`config.mk`:
```
export PLATFORM = asap7
export DESIGN_NAME = uart_tx_core_flat
export DESIGN_NICKNAME = d
export VERILOG_FILES = /design/src/rtl/uart_tx_core_if.sv /design/src/rtl/uart_tx_core.sv /design/src/flat_wrapper.sv
export SDC_FILE = /design/constraint.sdc
export NUM_CORES = 1
export LEC_CHECK = 0
export ABC_AREA = 1
export BUFFER_PORTS_ARGS = -buffer_cell BUFx2_ASAP7_75t_R
export CORE_MARGIN = 1
export CORE_UTILIZATION = 55
export CORNER = TC
export DETAILED_ROUTE_END_ITERATION = 12
export GPL_TIMING_DRIVEN = 0
export PLACE_DENSITY = 0.87
export SYNTH_ARGS = -nofsm -noshare
export SYNTH_HDL_FRONTEND = slang
export SYNTH_SLANG_ARGS = --single-unit
```
`constraint.sdc`:
```
# times in ps, capacitances in fF
create_clock -name clk -period 344 [get_ports clk]
set_input_delay 68.8 -clock clk [delete_from_list [all_inputs] [get_ports clk]]
set_output_delay 68.8 -clock clk [all_outputs]
set_load 0.5 [all_outputs]
```
`src/rtl/uart_tx_core_if.sv`:
```
// TX handshake between the UART register block (master) and the serial transmit core (slave).
interface uart_tx_core_if #(
   parameter int DATA_WIDTH = 8
);
   logic [DATA_WIDTH-1:0] data_tx;
   logic                  data_tx_wr;
   logic                  data_tx_ack;
   logic                  tx_busy;
   logic                  tx_overrun;

   modport master (
      output data_tx, data_tx_wr,
      input  data_tx_ack, tx_busy, tx_overrun
   );

   modport slave (
      input  data_tx, data_tx_wr,
      output data_tx_ack, tx_busy, tx_overrun
   );
endinterface

```
`src/rtl/uart_tx_core.sv`:
```
// Serial transmit engine: one-entry holding buffer feeding an LSB-first start/data/stop serialiser.
// Optional macro UART_TX_PARITY_EN inserts a parity bit (sense set by PARITY_ODD) after the data bits.
//
// state  | meaning
// IDLE   | line high, waiting for a held byte with tx_enable
// START  | start bit (0) on the line
// DATA   | data bits, LSB first, one per bit period
// PARITY | parity bit (UART_TX_PARITY_EN only)
// STOP   | STOP_BITS bit periods of 1; may relaunch directly
module uart_tx_core #(
   parameter int DATA_WIDTH = 8,
   parameter int STOP_BITS  = 1,
   parameter bit PARITY_ODD = 1'b0
) (
   input  logic          clk,
   input  logic          rst,
   input  logic          tx_enable,
   input  logic [15:0]   prescale,
   uart_tx_core_if.slave tx_if,
   output logic          txd
);
   localparam int CW = $clog2((DATA_WIDTH > STOP_BITS) ? DATA_WIDTH : STOP_BITS) + 1;

   typedef enum logic [2:0] {
      S_IDLE,
      S_START,
      S_DATA,
`ifdef UART_TX_PARITY_EN
      S_PARITY,
`endif
      S_STOP
   } state_t;

   state_t                state_q, state_nxt;
   logic [DATA_WIDTH-1:0] hold_q, shifter_q, shifter_nxt;
   logic                  hold_valid_q;
   logic [15:0]           pre_lat_q, pre_eff;
   logic [18:0]           tmr_q, bp_in, bp_lat;
   logic [CW-1:0]         cnt_q;
   logic                  bit_done, last_data, last_stop;
   logic                  launch, shift_en, cnt_clr, cnt_inc;
   logic                  txd_q, txd_nxt, busy_q, busy_nxt, ack_q, ovr_q;

   // Bit period is 8*max(prescale,1); timer reload holds BP-1 so terminal count is zero.
   assign pre_eff   = (prescale == 16'd0) ? 16'd1 : prescale;
   assign bp_in     = {pre_eff, 3'b000} - 19'd1;
   assign bp_lat    = {pre_lat_q, 3'b000} - 19'd1;
   assign bit_done  = (tmr_q == 19'd0);
   assign last_data = (cnt_q == CW'(DATA_WIDTH - 1));
   assign last_stop = (cnt_q == CW'(STOP_BITS - 1));

   assign txd               = txd_q;
   assign tx_if.tx_busy     = busy_q;
   assign tx_if.data_tx_ack = ack_q;
   assign tx_if.tx_overrun  = ovr_q;

   always_ff @(posedge clk or posedge rst) begin
      if (rst) begin
         state_q      <= S_IDLE;
         hold_q       <= '0;
         hold_valid_q <= 1'b0;
         shifter_q    <= '0;
         pre_lat_q    <= '0;
         tmr_q        <= '0;
         cnt_q        <= '0;
         txd_q        <= 1'b1;
         busy_q       <= 1'b0;
         ack_q        <= 1'b0;
         ovr_q        <= 1'b0;
      end else begin
         state_q   <= state_nxt;
         shifter_q <= shifter_nxt;
         txd_q     <= txd_nxt;
         busy_q    <= busy_nxt;
         ack_q     <= launch;
         ovr_q     <= tx_if.data_tx_wr & hold_valid_q & ~launch;
         if (launch) begin
            pre_lat_q <= pre_eff;
            tmr_q     <= bp_in;
         end else if (state_q != S_IDLE) begin
            tmr_q <= bit_done ? bp_lat : tmr_q - 19'd1;
         end
         if (cnt_clr) begin
            cnt_q <= '0;
         end else if (cnt_inc) begin
            cnt_q <= cnt_q + CW'(1);
         end
         // A write landing on the launch edge refills the buffer as it empties.
         if (launch) begin
            if (tx_if.data_tx_wr) begin
               hold_q       <= tx_if.data_tx;
               hold_valid_q <= 1'b1;
            end else begin
               hold_valid_q <= 1'b0;
            end
         end else if (tx_if.data_tx_wr && !hold_valid_q) begin
            hold_q       <= tx_if.data_tx;
            hold_valid_q <= 1'b1;
         end
      end
   end

`ifdef UART_TX_PARITY_EN
   logic par_q;

   always_ff @(posedge clk or posedge rst) begin
      if (rst) begin
         par_q <= 1'b0;
      end else if (launch) begin
         par_q <= (^hold_q) ^ PARITY_ODD;
      end
   end
`endif

   always_comb begin
      state_nxt = state_q;
      launch    = 1'b0;
      shift_en  = 1'b0;
      cnt_clr   = 1'b0;
      cnt_inc   = 1'b0;
      case (state_q)
         S_IDLE: begin
            if (hold_valid_q && tx_enable) begin
               launch    = 1'b1;
               state_nxt = S_START;
            end
         end
         S_START: begin
            if (bit_done) begin
               state_nxt = S_DATA;
               cnt_clr   = 1'b1;
            end
         end
         S_DATA: begin
            if (bit_done) begin
               shift_en = 1'b1;
               if (last_data) begin
                  cnt_clr = 1'b1;
`ifdef UART_TX_PARITY_EN
                  state_nxt = S_PARITY;
`else
                  state_nxt = S_STOP;
`endif
               end else begin
                  cnt_inc = 1'b1;
               end
            end
         end
`ifdef UART_TX_PARITY_EN
         S_PARITY: begin
            if (bit_done) begin
               state_nxt = S_STOP;
            end
         end
`endif
         S_STOP: begin
            if (bit_done) begin
               if (last_stop) begin
                  cnt_clr = 1'b1;
                  if (hold_valid_q && tx_enable) begin
                     launch    = 1'b1;
                     state_nxt = S_START;
                  end else begin
                     state_nxt = S_IDLE;
                  end
               end else begin
                  cnt_inc = 1'b1;
               end
            end
         end
         default: state_nxt = S_IDLE;
      endcase

      shifter_nxt = shifter_q;
      if (launch) begin
         shifter_nxt = hold_q;
      end else if (shift_en) begin
         shifter_nxt = shifter_q >> 1;
      end
   end

   always_comb begin
      busy_nxt = (state_nxt != S_IDLE);
      txd_nxt  = 1'b1;
      case (state_nxt)
         S_START:  txd_nxt = 1'b0;
         S_DATA:   txd_nxt = shifter_nxt[0];
`ifdef UART_TX_PARITY_EN
         S_PARITY: txd_nxt = par_q;
`endif
         default:  txd_nxt = 1'b1;
      endcase
   end
endmodule
```
`src/flat_wrapper.sv`:
```
// flat-port wrapper written by rule: the top's interface ports become plain ports
module uart_tx_core_flat 
#(
   parameter int DATA_WIDTH = 8,
   parameter int STOP_BITS  = 1,
   parameter bit PARITY_ODD = 1'b0
)
  (clk, rst, tx_enable, prescale, txd, tx_if_data_tx, tx_if_data_tx_wr, tx_if_data_tx_ack, tx_if_tx_busy, tx_if_tx_overrun);
  uart_tx_core_if #(.DATA_WIDTH(DATA_WIDTH)) tx_if_i ();
  input  logic clk;
  input  logic rst;
  input  logic tx_enable;
  input  logic [15:0] prescale;
  output logic txd;
  input wire logic [$bits(tx_if_i.data_tx)-1:0] tx_if_data_tx;
  input wire logic [$bits(tx_if_i.data_tx_wr)-1:0] tx_if_data_tx_wr;
  output wire logic [$bits(tx_if_i.data_tx_ack)-1:0] tx_if_data_tx_ack;
  output wire logic [$bits(tx_if_i.tx_busy)-1:0] tx_if_tx_busy;
  output wire logic [$bits(tx_if_i.tx_overrun)-1:0] tx_if_tx_overrun;
  assign tx_if_i.data_tx = tx_if_data_tx;
  assign tx_if_i.data_tx_wr = tx_if_data_tx_wr;
  assign tx_if_data_tx_ack = tx_if_i.data_tx_ack;
  assign tx_if_tx_busy = tx_if_i.tx_busy;
  assign tx_if_tx_overrun = tx_if_i.tx_overrun;
  uart_tx_core #(.DATA_WIDTH(DATA_WIDTH), .STOP_BITS(STOP_BITS), .PARITY_ODD(PARITY_ODD)) u_core (.clk(clk), .rst(rst), .tx_enable(tx_enable), .prescale(prescale), .tx_if(tx_if_i), .txd(txd));
endmodule
```
==> flow_summary.yaml, run 1 <==
grt:
  grt_pass1_vias: 4214
  grt_max_degree: 33
  grt_pass1_wl_mm: 1.91
  grt_util_m4_pct: 2.56
  grt-ovfl-total: 0
  grt.total_usage_pct: 9.00
  grt.busiest_layer: "M2"
  m3_usage_pct: 19.4
  m2_usage_pct: 19.4
clock_network:
  clk_pin_slew_ps: 21
  cts-root-buf: "BUFx4"
  cts_tree: "built"
  clockBufferDepth: 2
  cts_sinks: 62
  cts_buffers: 9
  ctsHtreeMaxLevel: 3
  postCtsHoldBufs: 0
  clk_latency_ps: 62
critical_path:
  cpPeakStageDelay_ps: 68
  criticalPathCategory: "flip-flop to flip-flop"
  end_kind: "flip-flop"
  cp_cell_sequence: "NAND2x1, NOR2x1, NAND3x2, NOR2x2, NAND2x2, NOR2x2, BUFx6f, NAND2x2, AND2x4, INVx3, OAI22x1"
  cp.arrival_ps: 376
  cp_max_fo: 10
  crit_slowest_cell: "DFFASRHQNx1"
  crit_start: "u_core.tmr_q[8]"
  cp-start-kind: "flip-flop"
  cp.required_ps: 386
  cpLargestDelayFamily: "simple AND/OR/NAND/NOR gates"
  path_buf_inv: 2
  rr_startpoint: "u_core.tmr_q[8]"
drt:
  drt_wl_total_mm: 1.17
  num_vias: 4396
  ant_nets: 0
  viasPerCell: 6.55
  post_drt_wl_per_cell_microns: 1.75
  drt_iter0_markers: 134
  drcViolationCount: 0
  drt-pass1-iter-count: 3
job:
  maxCapViolations: 0
power_and_ir_drop:
  power.total_w: 0.000369
  ir_drop_uv: 2230
  cellLeakagePower_nw: 67.8
  power_density_nw_per_um2: 4960
yosys:
  ys.flop_type: "DFFASRHQNx1"
  synth_seq_cells: 62
  netlist_top_cells_area: "DFFASRHQNx1 37%, NAND2x1 7.7%, NOR2x1 6.2%"
  synth_top_area_cell: "DFFASRHQNx1"
  synthTopCellsByCount: "62 x DFFASRHQNx1, 59 x INVx1, 56 x NAND2x1, 45 x NOR2x1, 37 x AO21x1"
  syn_area_sq_um: 63.3
  async_flop_share_pct: 100
  synth-warning-count: 1
  synth_top_area_share_pct: 37.1
  synth_cells: 467
  ys_seq_area_share_pct: 37.1
  synth_cell_types: 33
  avgSynthCellArea_sq_um: 0.136
  yosysMostFrequentCell: "DFFASRHQNx1"
placed_design:
  hpwl_microns: 882
  dp_cells: 639
  place_congestion: 0.545
  port_buffers: 31
status:
  status: "finished, final reports clean"
sta:
  finalCriticalPeriod_ps: 334
  rsz0062_at_grt: "false"
  finalCritPeriodShare_pct: 97.0
  fmax_mhz: 3000
  setup_viol: 0
  hold_viol: 0
  drv_slew: 0
  maxSlewHeadroom_pct: 74.2
  clock_skew_ps: 3.83
  setup_tns_ps: 0
  worst_pin_slew_ps: 82.6
  timing.hold.ws_ps: 4.99
floorplanning:
  die_w_microns: 12.7
  dieArea_sq_um: 162
  rows: 39
  dieHeight_microns: 12.7
  start_util_pct: 56.2
  pin_count: 32
  core_sq_um: 113
final_layout:
  syn_to_final_growth_pct: 17.6
  final_cells: 671
  final_util_pct: 66.1
  nNetsFinal: 617
  layout-drive-gt1-share_pct: 28.7
  n_antenna_cell: 0
hold_path:
  min_path_type: "input pin to async pin"
==> where the power goes <==
part	internal [W]	total (W)	leakage (nW)	switching [W]
Clock	0.0000861	0.000164	2.17	0.0000780
Combinational	0.0000115	0.0000318	53.8	0.0000202
Sequential	0.000171	0.000173	11.8	0.00000277
==> sequential cells by signal, summed over array words and instances (netlist names) <==
name and cells:
u_core.hold_q 8, u_core.tx_if.tx_overrun 1, u_core.shifter_q 8, u_core.tx_if.data_tx_ack 1, u_core.pre_lat_q 16, u_core.tx_if.tx_busy 1
u_core.cnt_q 4, u_core.state_q 2, u_core.txd 1, u_core.hold_valid_q 1, u_core.tmr_q 19
==> cells by family (layout without fill, tap and decap cells) <==
group | count (synthesis) | after routing | synth area share, %
AOI/OAI and AO/OA | 130 | 130 | 23.1
xor gates and xnor gates | 21 | 21 | 5.32
other | 1 | 62 | 0.0691
and+or+nand+nor | 177 | 177 | 27.5
DFF | 62 | 62 | 37.1
buffers and inverters | 76 | 141 | 6.91
==> metal layers <==
| metal | wire (microns) | part of all wire [%] | vias to the layer above |
|---|---|---|---|
| M5 | 34 | 2.9 | 0 |
| M1 | - | - | 1691 |
| M3 | 620 | 53 | 249 |
| M7 | 0 | 0 | - |
| M2 | 398 | 34 | 2409 |
| M4 | 117 | 10 | 47 |
| M6 | 0 | 0 | 0 |
==> worst register-to-register path: stages (launching register included) <==
cell	delay [ps]
DFFASRHQNx1	68
NAND2x1	25
NOR2x1	25
NAND3x2	28
NOR2x2	22
NAND2x2	20
NOR2x2	17
BUFx6f	28
NAND2x2	25
AND2x4	29
INVx3	13
OAI22x1	15
==> stage by stage <==
step,instance area [sq um],setup WS [ps]
2_1_floorplan,66.0,2.42
3_3_place_gp,70.5,-40.3
3_5_place_dp,71.2,-25.6
4_1_cts,73.7,2.70
5_1_grt,74.4,1.20
6_report,74.4,10.4
==> cell usage in the layout, fill, tap and decap left out, types with 2 or more instances in the layout <==
| cell | count |
|---|---|
| OR2x2 | 4 |
| NOR2x2 | 5 |
| XNOR2x2 | 6 |
| DFFASRHQNx1 | 62 |
| TIEHIx1 | 62 |
| AOI211x1 | 2 |
| INVx2 | 3 |
| NOR2x1 | 45 |
| AO21x1 | 37 |
| AND2x4 | 2 |
| BUFx4 | 9 |
| BUFx10 | 2 |
| OA22x2 | 5 |
| OAI22x1 | 5 |
| AOI21x1 | 33 |
| BUFx16f | 2 |
| AND2x2 | 32 |
| AND3x1 | 7 |
| NAND3x2 | 2 |
| OR3x1 | 3 |
| OAI21x1 | 29 |
| NAND2x1 | 56 |
| BUFx6f | 7 |
| AND4x1 | 5 |
| NAND2x2 | 5 |
| INVx1 | 57 |
| BUFx3 | 20 |
| INVx3 | 2 |
| OA21x2 | 10 |
| XOR2x2 | 15 |
| AOI22x1 | 8 |
| NAND3x1 | 9 |
| BUFx2 | 36 |
==> timing repair <==
action	in CTS	in global routing
gates resized for setup	2	0
setup buffers	9	8
endpoints found under the setup margin	53	19
pin swaps	3	3
gates cloned	0	0
==> final timing paths <==
| path | end | slack (ps) | depth (start not counted) |
|---|---|---|---|
| hold reg to reg | u_core.shifter_q[7] | 56 | 1 |
| max in group asynchronous | u_core.txd | 279 | 3 |
| hold / removal | u_core.tx_if.tx_overrun | 5 | 2 |
| min in group clk | u_core.tx_if.tx_overrun | 25 | 2 |
| setup reg to reg | u_core.shifter_q[7] | 10 | 11 |
| setup / recovery | u_core.shifter_q[7] | 10 | 11 |
==> area by class of cell <==
cell class / instances / area, sq um
buffer: 15 / 1.69
clock buffer: 13 / 1.57
clock inverter: 2 / 0.160
fill: 570 / 38.2
inverter: 61 / 2.74
multi-input combinational: 328 / 35.4
sequential: 62 / 23.5
tap: 78 / 2.27
tie: 62 / 2.71
timing repair buffer: 50 / 4.39
Note: power is estimated with default switching activity, not from simulation.
==> run 2: changes to the inputs <==
--- a/config.mk
+++ b/config.mk
@@ -8,11 +8,11 @@
 export ABC_AREA = 1
 export BUFFER_PORTS_ARGS = -buffer_cell BUFx2_ASAP7_75t_R
 export CORE_MARGIN = 1
-export CORE_UTILIZATION = 55
+export CORE_UTILIZATION = 40
 export CORNER = TC
 export DETAILED_ROUTE_END_ITERATION = 12
 export GPL_TIMING_DRIVEN = 0
-export PLACE_DENSITY = 0.87
+export PLACE_DENSITY = 0.7
 export SYNTH_ARGS = -nofsm -noshare
 export SYNTH_HDL_FRONTEND = slang
 export SYNTH_SLANG_ARGS = --single-unit
==> flow_summary.yaml, run 2 (synthesized netlist as in run 1, its figures left out) <==
sta:
  maxSlewHeadroom_pct: 75.2
  clock_skew_ps: 4.35
  worst_pin_slew_ps: 79.2
  fmax_mhz: 3000
  setup_tns_ps: 0
  finalCritPeriodShare_pct: 96.8
  hold_viol: 0
  rsz0062_at_grt: "true"
  drv_slew: 0
  setup_viol: 0
  finalCriticalPeriod_ps: 333
critical_path:
  cp.required_ps: 384
  cpPeakStageDelay_ps: 72
  path_buf_inv: 2
  crit_slowest_cell: "DFFASRHQNx1"
  cp-start-kind: "flip-flop"
  criticalPathCategory: "flip-flop to flip-flop"
  cp_max_fo: 10
  cp_cell_sequence: "NAND2x2, NOR2x2, NAND2x2, NOR2x2, NAND3x1, AOI21x1, BUFx6f, BUFx6f, AO21x1, OAI22x1"
  cp.arrival_ps: 373
  end_kind: "flip-flop"
  cpLargestDelayFamily: "simple AND/OR/NAND/NOR gates"
status:
  status: "finished, final reports clean"
power_and_ir_drop:
  ir_drop_uv: 1550
  power_density_nw_per_um2: 4870
  power.total_w: 0.000369
  cellLeakagePower_nw: 70.0
drt:
  num_vias: 4377
  viasPerCell: 6.31
  drt_iter0_markers: 107
  drt-pass1-iter-count: 3
  post_drt_wl_per_cell_microns: 1.72
  drt_wl_total_mm: 1.19
  drcViolationCount: 0
  ant_nets: 0
grt:
  grt_pass1_vias: 4243
  grt.total_usage_pct: 7.20
  grt_pass1_wl_mm: 1.97
  grt-ovfl-total: 0
  grt_max_degree: 29
placed_design:
  place_congestion: 0.540
  port_buffers: 31
  hpwl_microns: 916
  dp_cells: 653
  placed_area_sq_um: 71.6
final_layout:
  top_register: "u_core.tmr_q"
  final_cells: 694
  layout-drive-gt1-share_pct: 29.9
  fin_area_sq_um: 75.8
  nNetsFinal: 625
  largest_reg_flops: 19
  final_util_pct: 48.7
  final_cell_mix: "62 x DFFASRHQNx1, 62 x TIEHIx1, 57 x INVx1, 56 x NAND2x1, 45 x NOR2x1"
  n_antenna_cell: 0
  top_regs: "u_core.tmr_q (19), u_core.pre_lat_q (16)"
  syn_to_final_growth_pct: 19.8
floorplanning:
  die_w_microns: 14.6
  core_sq_um: 156
  rows: 46
  dieArea_sq_um: 213
  pin_count: 32
  dieHeight_microns: 14.6
  start_util_pct: 40.7
clock_network:
  cts_tree: "built"
  ctsHtreeMaxLevel: 3
  cts_sinks: 62
  cts-root-buf: "BUFx4"
  clk_latency_ps: 62
  cts_buffers: 9
  postCtsHoldBufs: 0
  clockBufferDepth: 2
  clk_pin_slew_ps: 21
hold_path:
  min_path_type: "input pin to async pin"
job:
  maxCapViolations: 0
## run 2: cell count changes in the layout (fill, tap and decap cells not counted), sizes merged
cell	delta
BUF	+9
## run 2: final cells by class
| class | count | area [sq um] |
|---|---|---|
| inverter | 61 | 2.74 |
| multi-input combinational | 328 | 35.5 |
| sequential | 62 | 23.5 |
| clock buffer | 14 | 1.62 |
| buffer | 15 | 1.84 |
| clock inverter | 2 | 0.160 |
| timing repair buffer | 58 | 5.09 |
| fill | 766 | 79.8 |
| tap | 92 | 2.68 |
| tie | 62 | 2.71 |
## run 2: report_power, final
part | switching (W) | internal [W] | leakage (nW)
Sequential | 0.00000280 | 0.000171 | 11.8
Combinational | 0.0000203 | 0.0000115 | 56.0
Clock | 0.0000774 | 0.0000864 | 2.17
## run 2: worst reg2reg max path, delay by kind of cell, from the launching register on
family | cells | stage delay [ps]
DFF | 1 | 72
and+or+nand+nor | 5 | 120
buffers and inverters | 2 | 59
AOI/OAI and AO/OA | 3 | 62
## run 2: metrics by stage
| stage | hold slack, ps | setup WS [ps] |
|---|---|---|
| floorplan | 53.4 | 2.42 |
| CTS | 11.7 | 3.09 |
| detailed placement | 56.1 | -28.5 |
| finish | 13.0 | 11.1 |
| global placement | 54.8 | -46.8 |
| global route | 11.3 | -0.382 |
## run 2: what timing repair did
action | CTS | global route
pin swaps | 3 | 4
setup endpoints to repair | 53 | 30
resized for setup | 2 | 3
setup buffers | 10 | 15
## run 2: path summary, 6_finish.rpt
kind	startpoint	slack, ps	to	cells past startpoint
max reg2reg	u_core.tmr_q[1]	11	u_core.tmr_q[3]	10
max	u_core.tmr_q[1]	11	u_core.tmr_q[3]	10
min	rst	13	u_core.tx_if.tx_overrun	2
min in group clk	tx_if_data_tx_wr	25	u_core.tx_if.tx_overrun	2
min reg2reg	u_core.shifter_q[4]	55	u_core.shifter_q[4]	1
max in group asynchronous	rst	237	u_core.pre_lat_q[10]	4
## run 2: layer usage
layer  wire length [microns]  track usage (%)  vias up
M5                        31             2.10        0
M7                         0                0        -
M4                        82             1.59       32
M1                         -                -     1707
M3                       634             15.3      182
M6                         0                0        0
M2                       445             15.9     2456
==> run 3: changes to the inputs <==
--- a/config.mk
+++ b/config.mk
@@ -7,6 +7,8 @@
 export LEC_CHECK = 0
 export ABC_AREA = 1
 export BUFFER_PORTS_ARGS = -buffer_cell BUFx2_ASAP7_75t_R
+export CAP_MARGIN = 20
+export CORE_ASPECT_RATIO = 0.7
 export CORE_MARGIN = 1
 export CORE_UTILIZATION = 40
 export CORNER = TC
==> flow_summary.yaml, run 3 (synthesized netlist as in run 1, its figures left out) <==
critical_path:
  cp.arrival_ps: 378
  cp_max_fo: 5
  cp_cell_sequence: "NAND2x1, NOR2x1, NAND3x1, NOR3x1, NAND2x1, OAI21x1, NAND2x1, AOI21x1, AOI21x1"
  crit_path_frequent_cell: "NAND2x1"
  end_kind: "flip-flop"
  path_buf_inv: 0
  crit_slowest_cell: "DFFASRHQNx1"
  criticalPathCategory: "flip-flop to flip-flop"
  cpPeakStageDelay_ps: 76
  cp-start-kind: "flip-flop"
  cpLargestDelayFamily: "simple AND/OR/NAND/NOR gates"
  cp.required_ps: 387
drt:
  viasPerCell: 6.54
  ant_nets: 0
  drt-pass1-iter-count: 3
  wl_m3_microns: 564
  drcViolationCount: 0
  drt_iter0_markers: 80
  wl_m4_microns: 104
  drt_wl_total_mm: 1.23
  drt-m2-wl_microns: 529
  post_drt_wl_per_cell_microns: 1.84
  num_vias: 4379
sta:
  fmax_mhz: 2990
  worst_pin_slew_ps: 87.4
  drv_slew: 0
  maxSlewHeadroom_pct: 72.7
  finalCriticalPeriod_ps: 334
  setup_tns_ps: 0
  hold_viol: 0
  finalCritPeriodShare_pct: 97.2
  clock_skew_ps: 3.24
  setup_viol: 0
  rsz0062_at_grt: "true"
final_layout:
  syn_to_final_growth_pct: 17.6
  layout-drive-gt1-share_pct: 29.0
  n_antenna_cell: 0
  final_cell_mix: "62 x DFFASRHQNx1, 62 x TIEHIx1, 57 x INVx1, 56 x NAND2x1, 44 x NOR2x1"
  top_regs: "u_core.tmr_q (19), u_core.pre_lat_q (16)"
  nNetsFinal: 618
  top_register: "u_core.tmr_q"
  largest_reg_flops: 19
  fin_area_sq_um: 74.5
  final_util_pct: 48.5
placed_design:
  place_congestion: 0.557
  port_buffers: 31
  placed_area_sq_um: 71.1
  hpwl_microns: 928
clock_network:
  postCtsHoldBufs: 0
  clk_pin_slew_ps: 21
  cts_tree: "built"
  cts_buffers: 9
  clk_latency_ps: 61
  cts-root-buf: "BUFx4"
  ctsHtreeMaxLevel: 3
  cts_sinks: 62
  clockBufferDepth: 2
power_and_ir_drop:
  power_density_nw_per_um2: 4920
  ir_drop_uv: 2070
  cellLeakagePower_nw: 67.9
grt:
  grt_max_degree: 31
  grt-ovfl-total: 0
  grt_pass1_vias: 4106
  grt.total_usage_pct: 7.39
  grt_pass1_wl_mm: 1.99
hold_path:
  min_path_type: "input pin to async pin"
floorplanning:
  dieArea_sq_um: 213
  rows: 38
  dieHeight_microns: 12.5
  die_w_microns: 17.0
  pin_count: 32
  start_util_pct: 41.2
  core_sq_um: 153
status:
  status: "finished, final reports clean"
job:
  maxCapViolations: 0
## run 3: cell count changes in the layout (fill, tap and decap cells not counted), sizes merged
cell  change
INV       -2
BUF       -6
## run 3: per-stage QoR
step	std cells	hold slack [ps]	total power (W)	setup slack, ps
2_1_floorplan	528	53.4	0.000198	2.42
4_1_cts	661	7.40	0.000368	2.43
5_1_grt	670	6.00	0.000376	-5.10
3_3_place_gp	635	55.1	0.000209	-54.6
6_report	670	8.62	0.000367	9.65
3_5_place_dp	637	56.0	0.000210	-27.6
## run 3: power by group
part           internal, W  switching (W)  total (W)
clock network    0.0000867      0.0000745   0.000161
logic            0.0000115      0.0000202  0.0000318
registers         0.000171     0.00000275   0.000174
## run 3: per-layer routing
layer / global-route usage [%] / share of wire (%) / vias to the layer above
M1: - / - / 1693
M2: 18.8 / 43 / 2444
M3: 13.8 / 46 / 209
M4: 2.12 / 8.4 / 33
M5: 1.55 / 2.6 / 0
M6: 0 / 0 / 0
M7: 0 / 0 / -
## run 3: repair_timing
item	in CTS	in global routing
gates resized for setup	2	1
pin swaps	4	5
endpoints found under the setup margin	55	25
setup buffers	9	9
## run 3: final timing paths
check,startpoint,end,slack [ps],cells past startpoint
worst max-delay path,u_core.pre_lat_q[0],u_core.tmr_q[17],10,9
worst min-delay path,rst,u_core.pre_lat_q[3],9,2
worst max register to register,u_core.pre_lat_q[0],u_core.tmr_q[17],10,9
worst min register to register,u_core.shifter_q[6],u_core.shifter_q[6],55,1
max in group asynchronous,rst,u_core.txd,232,4
min in group clk,tx_if_data_tx_wr,u_core.tx_if.tx_overrun,26,2
## run 3: cell type report
class                      instances  area [sq um]
fill                             763          79.0
multi-input combinational        328          35.4
sequential                        62          23.5
timing repair buffer              51          4.48
inverter                          61          2.74
tie                               62          2.71
tap                               76          2.22
clock buffer                      15          1.69
buffer                            15          1.69
